$ cat src/rtl/key_debounce_rpt.sv
// -----------------------------------------------------------------------------
// key_debounce_rpt
//   Multi-channel push-button front end. Each of NUM_KEYS raw key pins goes
//   through a 2-flop synchroniser and is normalised so that 1 means pressed.
//   It then passes a stable-for-DEBOUNCE_CYCLES filter that drives
//   key_state and emits one-cycle press / release pulses. While a key is held,
//   an optional auto-repeat generator emits rpt pulses: the first comes
//   REPEAT_DELAY cycles after the press pulse, and later ones every
//   REPEAT_PERIOD cycles. Channels are fully independent.
//
// Ports
//   clk          in   1         system clock
//   rst_n        in   1         asynchronous active-low reset
//   key_in       in   NUM_KEYS  raw asynchronous key pins
//   key_state    out  NUM_KEYS  debounced level, 1 = pressed
//   press        out  NUM_KEYS  1-cycle pulse on debounced released->pressed
//   key_release  out  NUM_KEYS  1-cycle pulse on debounced pressed->released
//                               ("release" is a reserved word, hence the name)
//   rpt          out  NUM_KEYS  1-cycle auto-repeat pulse while held
// -----------------------------------------------------------------------------
module key_debounce_rpt #(
  parameter int NUM_KEYS        = 4,
  parameter int ACTIVE_LOW      = 1,
  parameter int DEBOUNCE_CYCLES = 1000000,
  parameter int REPEAT_DELAY    = 25000000,
  parameter int REPEAT_PERIOD   = 5000000
) (
  input  logic                clk,
  input  logic                rst_n,
  input  logic [NUM_KEYS-1:0] key_in,
  output logic [NUM_KEYS-1:0] key_state,
  output logic [NUM_KEYS-1:0] press,
  output logic [NUM_KEYS-1:0] key_release,
  output logic [NUM_KEYS-1:0] rpt
);

  localparam int DB_W     = $clog2(DEBOUNCE_CYCLES + 1);
  localparam int HOLD_MAX = (REPEAT_DELAY > REPEAT_PERIOD) ? REPEAT_DELAY : REPEAT_PERIOD;
  localparam int HOLD_W   = $clog2(HOLD_MAX + 1);
  localparam bit RPT_EN   = (REPEAT_DELAY > 0);

  // Synchroniser flops come out of reset at the released pin level so no
  // spurious change is seen after reset.
  localparam logic [NUM_KEYS-1:0] IDLE_PIN = {NUM_KEYS{ACTIVE_LOW != 0}};

  // Terminal counts: the counter value on the cycle whose increment would
  // reach the target.
  localparam logic [DB_W-1:0]   DB_LAST  = DB_W'(DEBOUNCE_CYCLES - 1);
  localparam logic [HOLD_W-1:0] DLY_LAST = HOLD_W'(RPT_EN ? REPEAT_DELAY - 1 : 0);
  localparam logic [HOLD_W-1:0] PER_LAST = HOLD_W'(REPEAT_PERIOD - 1);

  typedef enum logic [1:0] {
    ST_RELEASED = 2'd0,
    ST_WAIT     = 2'd1,
    ST_REPEAT   = 2'd2
  } rpt_state_e;

  logic [NUM_KEYS-1:0]            sync1_q, sync1_d;
  logic [NUM_KEYS-1:0]            sync2_q, sync2_d;
  logic [NUM_KEYS-1:0]            key_pressed;
  logic [NUM_KEYS-1:0][DB_W-1:0]  db_cnt_q, db_cnt_d;
  logic [NUM_KEYS-1:0]            key_state_q, key_state_d;
  logic [NUM_KEYS-1:0]            press_q, press_d;
  logic [NUM_KEYS-1:0]            release_q, release_d;
  logic [NUM_KEYS-1:0]            rpt_q, rpt_d;
  logic [NUM_KEYS-1:0][HOLD_W-1:0] hold_q, hold_d;
  rpt_state_e                     state_q [NUM_KEYS];
  rpt_state_e                     state_d [NUM_KEYS];

  // Synchroniser and debounce filter
  always_comb begin
    sync1_d     = key_in;
    sync2_d     = sync1_q;
    key_pressed = (ACTIVE_LOW != 0) ? ~sync2_q : sync2_q;
    db_cnt_d    = db_cnt_q;
    key_state_d = key_state_q;
    press_d     = '0;
    release_d   = '0;
    for (int i = 0; i < NUM_KEYS; i++) begin
      if (key_pressed[i] != key_state_q[i]) begin
        if (db_cnt_q[i] == DB_LAST) begin
          key_state_d[i] = key_pressed[i];
          db_cnt_d[i]    = '0;
          press_d[i]     = key_pressed[i];
          release_d[i]   = ~key_pressed[i];
        end else begin
          db_cnt_d[i] = db_cnt_q[i] + DB_W'(1);
        end
      end else begin
        // Any sample matching the accepted level restarts the count.
        db_cnt_d[i] = '0;
      end
    end
  end

  // Auto-repeat FSM, driven by the pulses being registered this same cycle
  // so the first rpt lands exactly REPEAT_DELAY cycles after press.
  always_comb begin
    state_d = state_q;
    hold_d  = hold_q;
    rpt_d   = '0;
    for (int i = 0; i < NUM_KEYS; i++) begin
      if (!RPT_EN || release_d[i]) begin
        state_d[i] = ST_RELEASED;
        hold_d[i]  = '0;
      end else begin
        case (state_q[i])
          ST_RELEASED: begin
            if (press_d[i]) begin
              state_d[i] = ST_WAIT;
              hold_d[i]  = '0;
            end
          end
          ST_WAIT: begin
            if (hold_q[i] == DLY_LAST) begin
              rpt_d[i]   = 1'b1;
              hold_d[i]  = '0;
              state_d[i] = ST_REPEAT;
            end else begin
              hold_d[i] = hold_q[i] + HOLD_W'(1);
            end
          end
          ST_REPEAT: begin
            if (hold_q[i] == PER_LAST) begin
              rpt_d[i]  = 1'b1;
              hold_d[i] = '0;
            end else begin
              hold_d[i] = hold_q[i] + HOLD_W'(1);
            end
          end
          default: begin
            state_d[i] = ST_RELEASED;
            hold_d[i]  = '0;
          end
        endcase
      end
    end
  end

  always_ff @(posedge clk or negedge rst_n) begin
    if (!rst_n) begin
      sync1_q     <= IDLE_PIN;
      sync2_q     <= IDLE_PIN;
      db_cnt_q    <= '0;
      key_state_q <= '0;
      press_q     <= '0;
      release_q   <= '0;
      rpt_q       <= '0;
      hold_q      <= '0;
      for (int i = 0; i < NUM_KEYS; i++) begin
        state_q[i] <= ST_RELEASED;
      end
    end else begin
      sync1_q     <= sync1_d;
      sync2_q     <= sync2_d;
      db_cnt_q    <= db_cnt_d;
      key_state_q <= key_state_d;
      press_q     <= press_d;
      release_q   <= release_d;
      rpt_q       <= rpt_d;
      hold_q      <= hold_d;
      for (int i = 0; i < NUM_KEYS; i++) begin
        state_q[i] <= state_d[i];
      end
    end
  end

  assign key_state   = key_state_q;
  assign press       = press_q;
  assign key_release = release_q;
  assign rpt         = rpt_q;

endmodule
$ cat config.mk
export PLATFORM = asap7
export DESIGN_NAME = key_debounce_rpt
export DESIGN_NICKNAME = d
export VERILOG_FILES = /design/src/rtl/key_debounce_rpt.sv
export SDC_FILE = /design/constraint.sdc
export NUM_CORES = 1
export LEC_CHECK = 0
export BUFFER_PORTS_ARGS = -buffer_cell BUFx2_ASAP7_75t_R
export CORE_MARGIN = 1.2
export CORE_UTILIZATION = 63
export CORNER = TC
export CTS_CLUSTER_SIZE = 25
export DETAILED_ROUTE_END_ITERATION = 16
export MAX_ROUTING_LAYER = M5
export PLACE_DENSITY = 0.91
export SYNTH_ARGS = -nofsm -noshare
export SYNTH_HDL_FRONTEND = slang
export SYNTH_SLANG_ARGS = --single-unit
$ cat constraint.sdc
# times in ps, capacitances in fF
create_clock -name clk -period 438 [get_ports clk]
set_clock_uncertainty 15 [all_clocks]
set_input_delay 87.6 -clock clk [delete_from_list [all_inputs] [get_ports clk]]
set_output_delay 87.6 -clock clk [all_outputs]
set_load 1 [all_outputs]
# ---- Word-level counts from Yosys, hierarchy flattened
# Index checks and enable logic that the tools add are counted.
dict set report classes {
  n_addsub 8
  multipliers 0
  div_mod_pow 0
  magnitude_cmp 0
  n_eq_ne 36
  shifts 0
  muxes 76
  n_bitwise 5
  reduce_logical 12
}
# cell n
set op_table {}
lappend op_table {{two-way mux 25 bit} 16}
lappend op_table {{case mux 25 bit (3 select lines)} 4}
lappend op_table {{two-way mux 20 bit} 8}
lappend op_table {{adder 25 x 1 -> 25 bit, second input constant} 4}
lappend op_table {{equality test 25 x 23 -> 1 bit, second input constant} 4}
lappend op_table {{equality test 25 bit, second input constant} 4}
lappend op_table {{adder 20 x 1 -> 20 bit, second input constant} 4}
lappend op_table {{equality test 20 bit, second input constant} 4}
lappend op_table {{two-way mux 1 bit} 28}
lappend op_table {{two-way mux 2 bit} 12}
lappend op_table {{inequality test 3 bit, second input constant} 8}
lappend op_table {{case mux 2 bit (3 select lines)} 4}
lappend op_table {{AND reduction 3 bit} 4}
lappend op_table {{equality test 2 x 1 -> 1 bit, second input constant} 4}
lappend op_table {{equality test 2 bit, second input constant} 4}
lappend op_table {{zero test 2 bit} 4}
lappend op_table {{inequality test 2 bit, second input constant} 4}
lappend op_table {{case mux 1 bit (2 select lines)} 4}
lappend op_table {{AND reduction 2 bit} 4}
lappend op_table {{inequality test 1 bit} 4}
lappend op_table {{NOT 1 bit} 4}
lappend op_table {{NOT 4 bit} 1}
dict set report word_totals {
  ff_bits 212
  latchBits 0
  ram_bits 0
  mem_bits_ro 0
  wordCells 158
  n_memories 0
}

# ---- Longest topological paths before layout
# Gate-level depths: netlist (run 1).
dict set report logic_depth {
  ltp_word 6
  ltp_mapped 9
}

# ---- Least setup slack after synthesis (run 1)
# No wires, ideal clock.
dict set report synth_path {
  path_type {flip-flop to flip-flop}
  start {register hold_q[2] (netlist name)}
  end {register hold_q[21] (netlist name)}
  arrival_time_ps 367.4
  required_ps 414.5
  path_slack_ps 47.0
  path_stages_with_launch 8
  period_less_slack_ps 391.0
  cell_sequence {DFFASRHQNx1 OR4x1 OR5x1 BUFx6f OR3x2 OR4x1 OR3x1 OA211x2}
}
dict set report synth_via {
  elab_chain_len 4
  word_cells_on_any_way 7
  cone_classes {add/sub: 1; eq/ne: 2; mux: 4}
}
# element line_no
set synth_lines {}
lappend synth_lines {{start, declared} 66} ;# logic [NUM_KEYS-1:0][HOLD_W-1:0] hold_q, hold_d;
lappend synth_lines {{start signal, assigned} 161} ;# hold_q <= hold_d;
lappend synth_lines {{adder 25 x 1 -> 25 bit (tied with other cells)} {120, 128}}
lappend synth_lines {{two-way mux 25 bit, on equally long branches} {124, 115}}
lappend synth_lines {{case mux 25 bit (3 select lines) *} 107} ;# case (state_q[i])
lappend synth_lines {{two-way mux 25 bit *} 103} ;# if (!RPT_EN || release_d[i]) begin
# Mark *: on every way between the ends. The rest lies on a longest branch, timed or not.
# A chain may end at the register's enable or synchronous reset.

# ---- Worst setup path after layout (run 1)
dict set report layout_path {
  start {register db_cnt_q[20] (netlist name)}
  end {register hold_q[37] (netlist name)}
}
dict set report layout_via {
  elab_chain_len 4
  word_cells_on_any_way 7
  cone_classes {eq/ne: 2; mux: 5}
}
# element line_no
set layout_lines {}
lappend layout_lines {{start, declared} 61} ;# logic [NUM_KEYS-1:0][DB_W-1:0] db_cnt_q, db_cnt_d;
lappend layout_lines {{start signal, assigned} 156} ;# db_cnt_q <= db_cnt_d;
lappend layout_lines {{equality test 20 bit *} 81} ;# if (db_cnt_q[i] == DB_LAST) begin
lappend layout_lines {{two-way mux 1 bit} 81}
lappend layout_lines {{two-way mux 1 bit} 80} ;# if (key_pressed[i] != key_state_q[i]) begin
lappend layout_lines {{inequality test 3 bit (no source line) or two-way mux 25 bit (tied branches)} -}
# Marked as above.

==> qor.yml, run 1 <==
run_status:
  status: "finished clean"
die:
  initial_utilization: 0.645
  io_pins: 22
  die_area_sq_um: 358
  num_rows: 60
  die_h_microns: 18.9
  core_sq_um: 267
  die_w_microns: 18.9
finish:
  antenna_cells: 0
  drive_gt1_frac: 0.225
  layout.cells.non_filler: 1568
  final_util: 0.723
  nFillCells: 1301
  final_nets: 1436
  post-route-cell-area_sq_um: 193
  area_growth_pct: 12.2
synth:
  ys_seq_area_frac: 0.467
  netlist_instances: 1188
  ys_ff_latch: 212
  synth_ff_type: "DFFASRHQNx1"
  avgSynthCellArea_sq_um: 0.145
  synthArstFlopShare: 1.00
  synth_warnings: 1
  yosysUniqueCellTypes: 42
  synth_area_sq_um: 172
cts:
  clockBufferDepth: 3
  cts_sinks: 212
  insertion_delay_ps: 99
  cts.clk_slew.worst_paths_ps: 16
  htree_levels: 1
  cts-root-buf: "BUFx4"
  cts_buffers: 26
  cts-resized-gates: 0
  cts_hold_buf: 9
  cts_setup_buffers: 0
  cts_tree: "built"
drt:
  vias_per_cell: 7.54
  drt_iter0_drc: 367
  drtPass1Iterations: 4
  antenna_left: 0
  vias: 11818
  routed_wirelength_microns: 2960
  routedWlPerCell_microns: 1.89
  drc: 0
critical_path:
  required_ps: 515
  setup.worst_path.start_class: "flip-flop"
  cp-end-kind: "flip-flop"
  crit_arrival_ps: 492
  crit_fanout: 18
  critical_path_class: "reg2reg"
  r2r_cells: 6
placed_design:
  dp_hpwl_microns: 2090
  port_buffers: 21
  gp_congestion: 0.617
  dp.cells: 1513
  placed_area_sq_um: 185
  place_ws_ps: 32.7
timing:
  setup_viol_count_final: 0
  period_minus_slack_ps: 415
  tns_ps: 0
  finalCritPeriodShare: 0.948
  slew_viol_final: 0
  grt_setup_unrepaired: "false"
  max_slew.worst_pin.slew_ps: 180
  finalWorstSetupSlack_ps: 23.0
  whs_ps: 3.15
  hold_violations: 0
  slew_headroom: 0.436
  fmax_ghz: 2.41
pwr:
  irDropWorstVdd_uv: 3510
  powerDensity_nw_per_um2: 4670
  total_power_mw: 0.902
  leakage_nw: 141
grt:
  grt_pass1_vias: 10954
  track_usage: 0.129
  grt_pass1_wl_microns: 5010
  overflow: 0
  grt_max_degree: 93
run:
  max-cap-violations: 0
hold_path:
  hold_path_class: "in2async"
==> path summary, 6_finish.rpt <==
| path | from | to | slack [ps] |
|---|---|---|---|
| setup / recovery | db_cnt_q[20] | hold_q[37] | 23 |
| hold / removal | rst_n | hold_q[33] | 3 |
| setup reg to reg | db_cnt_q[20] | hold_q[37] | 23 |
| hold reg to reg | sync1_q[2] | sync2_q[2] | 28 |
| max in group asynchronous | rst_n | hold_q[18] | 286 |
| min in group clk | key_in[2] | sync1_q[2] | 7 |
==> sequential cells by signal, indices dropped and copies added, names as in the netlist <==
register,flops
db_cnt_q,80
key_state,4
hold_q,100
key_release,4
state_q,8
rpt,4
press,4
sync1_q,4
sync2_q,4
==> cells by family (layout without fill, tap and decap cells) <==
family | count (synthesis) | after routing | share of synthesized area
AOI/OAI and AO/OA | 224 | 224 | 0.149
xor gates and xnor gates | 28 | 28 | 0.0262
buffers and inverters | 162 | 211 | 0.0502
DFF | 212 | 212 | 0.467
other | 1 | 212 | 0.000254
and+or+nand+nor | 561 | 561 | 0.307
==> power by group <==
part           switching (mW)  internal [mW]  total, mW  leakage, nW
Sequential            0.00465          0.322      0.326         30.2
Clock                   0.203          0.332      0.535         10.4
Combinational          0.0308        0.00915     0.0401          101
==> final cells by class <==
class                      instances  area [sq um]  area share
sequential                       212          80.4       0.416
timing repair buffer              49          4.16      0.0215
inverter                         116          5.10      0.0264
tie                              212          9.27      0.0480
multi-input combinational        813          83.0       0.430
tap                              120          3.50      0.0181
clock buffer                      46          7.63      0.0395
==> per-layer routing <==
metal / up-vias / GRT usage / wire (microns)
M2: 6598 / 0.232 / 1060
M4: 59 / 0.0167 / 269
M6: 0 / - / 0
M7: - / - / 0
M3: 671 / 0.216 / 1580
M1: 4490 / - / -
M5: 0 / 0.0151 / 56
==> synthesized netlist by cell type (18+ instances only) <==
cell type	n	share of area
INVx1	115	0.029
AND2x2	43	0.022
AND3x1	95	0.048
OAI21x1	64	0.043
OA21x2	21	0.012
OR2x2	61	0.031
AO21x1	45	0.023
NAND2x1	95	0.048
DFFASRHQNx1	212	0.47
AND4x1	26	0.015
XNOR2x2	18	0.017
OR5x1	30	0.020
OR3x1	70	0.036
OR4x1	61	0.036
OA211x2	66	0.045
NOR2x1	50	0.025
BUFx2	40	0.017
==> critical path: stages, from the launching register on <==
cell and delay (ps):
DFFASRHQNx1 78, OR5x1 70, OR2x2 42, OR4x1 60, AND2x4 42, AO21x2 47
OA211x2 48
==> placed cells by master, fill, tap and decap left out, types with 6 or more instances in the layout <==
master,n
OAI21x1,64
XOR2x2,9
BUFx3,15
OR4x1,61
NAND2x1,95
AND5x1,12
NOR3x1,12
OA21x2,21
AO31x2,6
AND4x1,26
BUFx8,32
OR3x1,70
BUFx2,33
BUFx10,7
AND3x1,95
OR2x2,61
NOR2x1,50
INVx1,115
AND2x2,43
DFFASRHQNx1,212
OA211x2,66
AO21x1,45
TIEHIx1,212
OR5x1,30
XNOR2x2,18
AOI21x1,6
Power figures use the tool's default switching activity.
==> run 2: changes to the inputs <==
--- a/config.mk
+++ b/config.mk
@@ -7,12 +7,13 @@
 export LEC_CHECK = 0
 export BUFFER_PORTS_ARGS = -buffer_cell BUFx2_ASAP7_75t_R
 export CORE_MARGIN = 1.2
-export CORE_UTILIZATION = 63
+export CORE_UTILIZATION = 44
 export CORNER = TC
 export CTS_CLUSTER_SIZE = 25
 export DETAILED_ROUTE_END_ITERATION = 16
+export GPL_ROUTABILITY_DRIVEN = 0
 export MAX_ROUTING_LAYER = M5
-export PLACE_DENSITY = 0.91
+export PLACE_DENSITY = 0.71
 export SYNTH_ARGS = -nofsm -noshare
 export SYNTH_HDL_FRONTEND = slang
 export SYNTH_SLANG_ARGS = --single-unit
==> qor.yml, run 2 (same netlist as run 1, synthesis figures left out) <==
run_status:
  status: "finished clean"
critical_path:
  crit_fanout: 15  # -3
  cp_slowest_cell: "DFFASRHQNx1"
  r2r_cells: 7  # +1
  crit_arrival_ps: 480  # -11 ps
  crit_path_start: "db_cnt_q[0]"
  cp_num_buf_inv: 1  # +1
  required_ps: 513  # -2 ps
  crit_family: "simple AND/OR/NAND/NOR gates"
  reg2reg_to: "hold_q[18]"
  cpPeakStageDelay_ps: 75  # -3 ps
  r2r_start: "db_cnt_q[0]"
  setup.worst_path.start_class: "flip-flop"
  cp-end-kind: "flip-flop"
  r2r_setup_slack_ps: 32  # +9 ps
  path_cells: "OR5x1 -> OR2x2 -> OR4x1 -> INVx3 -> AO211x2 -> NAND2x1 -> OA211x2"
  critical_path_class: "reg2reg"
die:
  die_w_microns: 22.2  # +17%
  die_h_microns: 22.2  # +17%
  die_area_sq_um: 492  # +37%
  num_rows: 72  # +20%
  initial_utilization: 0.449  # -0.196
  io_pins: 22  # unchanged
  core_sq_um: 383  # +44%
grt:
  grt_max_degree: 48  # -48%
  grt_pass1_vias: 10631  # -2.9%
  overflow: 0  # unchanged
  m2_usage: 0.183  # -0.0494
  m4_usage: 0.0137  # -0.00301
  grt_pass1_wl_microns: 5020  # +0.16%
  grtUsagem3: 0.152  # -0.0641
  grt-busiest-layer: "M2"
  track_usage: 0.0965  # -0.0323
drt:
  drt_iter0_drc: 250  # -32%
  drc: 0  # unchanged
  drt-m2-wl_microns: 1190  # +13%
  drtPass1Iterations: 5  # +1
  antenna_left: 0  # unchanged
  vias_per_cell: 7.38  # -2.1%
  wl_m3_microns: 1530  # -2.9%
  routedWlPerCell_microns: 1.89  # about the same
  m4WireLength_microns: 238  # -12%
  vias: 11838  # +0.17%
  routed_wirelength_microns: 3030  # +2.3%
finish:
  antenna_cells: 0  # unchanged
  multi_input_area_sq_um: 83.0  # unchanged
  mostFrequentLayoutCells: "DFFASRHQNx1 (212), TIEHIx1 (212), INVx1 (115)"
  top_regs: "hold_q (100), db_cnt_q (80), state_q (8)"
  final_nets: 1451  # +1.0%
  nFillCells: 1880  # +45%
  regArea_sq_um: 80.4  # unchanged
  largest_reg_flops: 100  # unchanged
  final_util: 0.505  # -0.218
  largest-register: "hold_q"
  area_growth_pct: 12.6
  drive_gt1_frac: 0.232  # +0.00637
timing:
  tns_ps: 0  # unchanged
  fmax_ghz: 2.47  # +2.3%
  finalWorstSetupSlack_ps: 32.4  # +9.46 ps
  setup_viol_count_final: 0  # unchanged
  max_slew.worst_pin.slew_ps: 150  # -30.8 ps
  grt_setup_unrepaired: "false"
  hold_violations: 0  # unchanged
  slew_viol_final: 0  # unchanged
  finalCritPeriodShare: 0.926  # -0.0216
  period_minus_slack_ps: 406  # -9.46 ps
  slew_headroom: 0.533  # +0.0964
cts:
  insertion_delay_ps: 101  # +2 ps
  cts_sinks: 212  # unchanged
  cts_buffers: 27  # +3.8%
  cts.clk_slew.worst_paths_ps: 15  # about the same
  cts_tree: "built"
  cts-resized-gates: 0  # unchanged
  htree_levels: 1  # unchanged
  cts-root-buf: "BUFx4"
  clockBufferDepth: 3  # unchanged
hold_path:
  hold_path_class: "in2async"
placed_design:
  place_ws_ps: 40.4  # +7.64 ps
  port_buffers: 21  # unchanged
  dp_hpwl_microns: 2140  # +2.7%
pwr:
  powerDensity_nw_per_um2: 4240  # -9.2%
  total_power_mw: 0.822  # -8.9%
  irDropWorstVdd_uv: 1890  # -46%
  leakage_nw: 141  # -0.37%
run:
  max-cap-violations: 0  # unchanged
run 2: per-stage QoR:
| step | cells | hold slack, ps | cell area (sq um) |
|---|---|---|---|
| floorplan | 1399 | 31.6 | 181 |
| global placement | 1546 | 32.1 | 186 |
| detailed placement | 1546 | 31.9 | 186 |
| CTS | 1601 | 2.32 | 193 |
| global route | 1604 | 1.22 | 194 |
| finish | 1604 | 3.34 | 194 |
run 2: worst reg2reg max path, delay by kind of cell (launching register included):
family	cells	stage delay (ps)
and+or+nand+nor	4	206
AOI/OAI and AO/OA	2	84
DFF	1	75
buffers and inverters	1	18
run 2: cell type report:
class	count	share of cell area
clock buffer	43	0.0314
clock inverter	1	0.00166
inverter	116	0.0263
multi-input combinational	813	0.429
sequential	212	0.415
tap	144	0.0217
tie	212	0.0479
timing repair buffer	63	0.0274
run 2: what timing repair did:
| action | 4_1_cts | 5_1_grt |
|---|---|---|
| setup buffers | 0 | 0 |
| endpoints found under the hold margin | 61 | 3 |
| hold buffers | 11 | 3 |
run 2: how the worst max path moves through the flow:
stage	to	slack, ps	depth (start not counted)
2_1_floorplan	hold_q[21]	47	7
3_3_place_gp	hold_q[17]	46	7
3_5_place_dp	hold_q[18]	40	7
4_1_cts	hold_q[18]	34	7
5_1_grt	hold_q[65]	23	6
6_report	hold_q[18]	32	7
run 2: per-layer routing:
metal	up-vias	share of wire
M1	4516	-
M2	6752	0.39
M3	521	0.51
M4	49	0.079
M5	0	0.021
M6	0	0
M7	-	0
run 2: where the power goes:
part	internal (mW)	switching [mW]
Combinational	0.0103	0.0314
Sequential	0.322	0.00447
Clock	0.255	0.199
==> run 3: changes to the inputs <==
--- a/config.mk
+++ b/config.mk
@@ -6,6 +6,8 @@
 export NUM_CORES = 1
 export LEC_CHECK = 0
 export BUFFER_PORTS_ARGS = -buffer_cell BUFx2_ASAP7_75t_R
+export CELL_PAD_IN_SITES_DETAIL_PLACEMENT = 1
+export CELL_PAD_IN_SITES_GLOBAL_PLACEMENT = 1
 export CORE_MARGIN = 1.2
 export CORE_UTILIZATION = 44
 export CORNER = TC
@@ -13,7 +15,7 @@
 export DETAILED_ROUTE_END_ITERATION = 16
 export GPL_ROUTABILITY_DRIVEN = 0
 export MAX_ROUTING_LAYER = M5
-export PLACE_DENSITY = 0.71
+export PLACE_DENSITY = 0.81
 export SYNTH_ARGS = -nofsm -noshare
 export SYNTH_HDL_FRONTEND = slang
 export SYNTH_SLANG_ARGS = --single-unit
==> qor.yml, run 3 (same netlist as run 1, synthesis figures left out) <==
timing:
  hold_violations: 0  # unchanged
  tns_ps: 0  # unchanged
  finalCritPeriodShare: 0.938  # +0.0120
  whs_ps: 8.77  # +5.44 ps
  setup_viol_count_final: 0  # unchanged
  period_minus_slack_ps: 411  # +5.24 ps
  slew_headroom: 0.379  # -0.154
  fmax_ghz: 2.43  # -1.3%
  max_slew.worst_pin.slew_ps: 199  # +49.1 ps
  grt_setup_unrepaired: "false"
  slew_viol_final: 0  # unchanged
critical_path:
  crit_arrival_ps: 485  # +4 ps
  required_ps: 512  # about the same
  crit_fanout: 15  # unchanged
  cp-end-kind: "flip-flop"
  critical_path_class: "reg2reg"
  setup.worst_path.start_class: "flip-flop"
die:
  num_rows: 72  # unchanged
  die_w_microns: 22.2  # unchanged
  die_area_sq_um: 492  # unchanged
  initial_utilization: 0.449  # unchanged
  io_pins: 22  # unchanged
  die_h_microns: 22.2  # unchanged
  core_sq_um: 383  # unchanged
drt:
  routed_wirelength_microns: 3250  # +7.3%
  drc: 0  # unchanged
  antenna_left: 0  # unchanged
  routedWlPerCell_microns: 2.02  # +7.2%
  drtPass1Iterations: 4  # -1
  vias_per_cell: 7.38  # about the same
  drt_iter0_drc: 285  # +14%
  vias: 11848  # +0.084%
run:
  max-cap-violations: 0  # unchanged
cts:
  cts-root-buf: "BUFx4"
  clockBufferDepth: 3  # unchanged
  htree_levels: 1  # unchanged
  cts.clk_slew.worst_paths_ps: 15  # about the same
  insertion_delay_ps: 100  # about the same
  cts_tree: "built"
  cts_buffers: 27  # unchanged
  cts_sinks: 212  # unchanged
finish:
  drive_gt1_frac: 0.233  # +0.00105
  post-route-cell-area_sq_um: 195  # +0.44%
  largest_reg_flops: 100  # unchanged
  top_regs: "hold_q (100), db_cnt_q (80), state_q (8)"
  largest-register: "hold_q"
  area_growth_pct: 13.1
  final_nets: 1451  # unchanged
  antenna_cells: 0  # unchanged
  mostFrequentLayoutCells: "DFFASRHQNx1 (212), TIEHIx1 (212), INVx1 (115)"
grt:
  grt_max_degree: 88  # +83%
  track_usage: 0.104  # +0.00791
  overflow: 0  # unchanged
  grt_pass1_vias: 11426  # +7.5%
  grt_pass1_wl_microns: 5420  # +8.0%
pwr:
  total_power_mw: 0.888  # +8.0%
  irDropWorstVdd_uv: 2240  # +19%
  leakage_nw: 143  # +1.2%
  powerDensity_nw_per_um2: 4560  # +7.5%
placed_design:
  dp_hpwl_microns: 2280  # +6.5%
  placed_area_sq_um: 186  # about the same
  port_buffers: 21  # unchanged
run_status:
  status: "finished clean"
hold_path:
  hold_path_class: "in2reg"
run 3: final cells by class:
cell class	instances	area, sq um
repair buffers	63	5.28
fillers	2557	189
well taps	144	4.20
clock inverters	1	0.0729
clock buffers	45	7.22
multi-input cells	813	83.0
tie cells	212	9.27
flip-flops and latches	212	80.4
inverters	116	5.10
run 3: timing repair:
action                                 in CTS  in global routing
hold buffers                                9                  3
gates resized for setup                     0                  0
endpoints found under the hold margin      52                  6
setup buffers                               0                  0
run 3: layer usage:
layer  track usage  wire length (microns)
M7               -                      0
M3           0.171                   1700
M6               -                      0
M2           0.192                   1310
M5          0.0142                     62
M4          0.0122                    175
run 3: path summary, 6_finish.rpt:
kind	startpoint	to	slack, ps	cells after the start
min reg2reg	sync1_q[0]	sync2_q[0]	28	1
min in group asynchronous	rst_n	hold_q[8]	13	3
max reg2reg	db_cnt_q[0]	hold_q[10]	27	7
max in group asynchronous	rst_n	hold_q[53]	254	4
max	db_cnt_q[0]	hold_q[10]	27	7
min	key_in[3]	sync1_q[3]	9	3
run 3: worst max-delay path, stage by stage (launching register included):
cell and delay [ps]:
DFFASRHQNx1 75, OR5x1 69, OR2x2 35, OR4x1 60, INVx3 16, AO211x2 31, NAND2x1 43, OA211x2 51
run 3: report_power, final:
| group | total [mW] | switching [mW] | internal (mW) |
|---|---|---|---|
| logic | 0.0425 | 0.0319 | 0.0105 |
| clock network | 0.519 | 0.206 | 0.313 |
| registers | 0.326 | 0.00423 | 0.322 |
run 3: through the flow:
| step | instances | util | setup slack, ps |
|---|---|---|---|
| after floorplan | 1399 | - | 47.0 |
| after global placement | 1548 | 0.486 | 42.6 |
| after detailed placement | 1548 | 0.486 | 37.5 |
| after CTS | 1603 | 0.507 | 29.7 |
| after global routing | 1606 | 0.508 | 14.7 |
| final | 1606 | 0.508 | 27.2 |
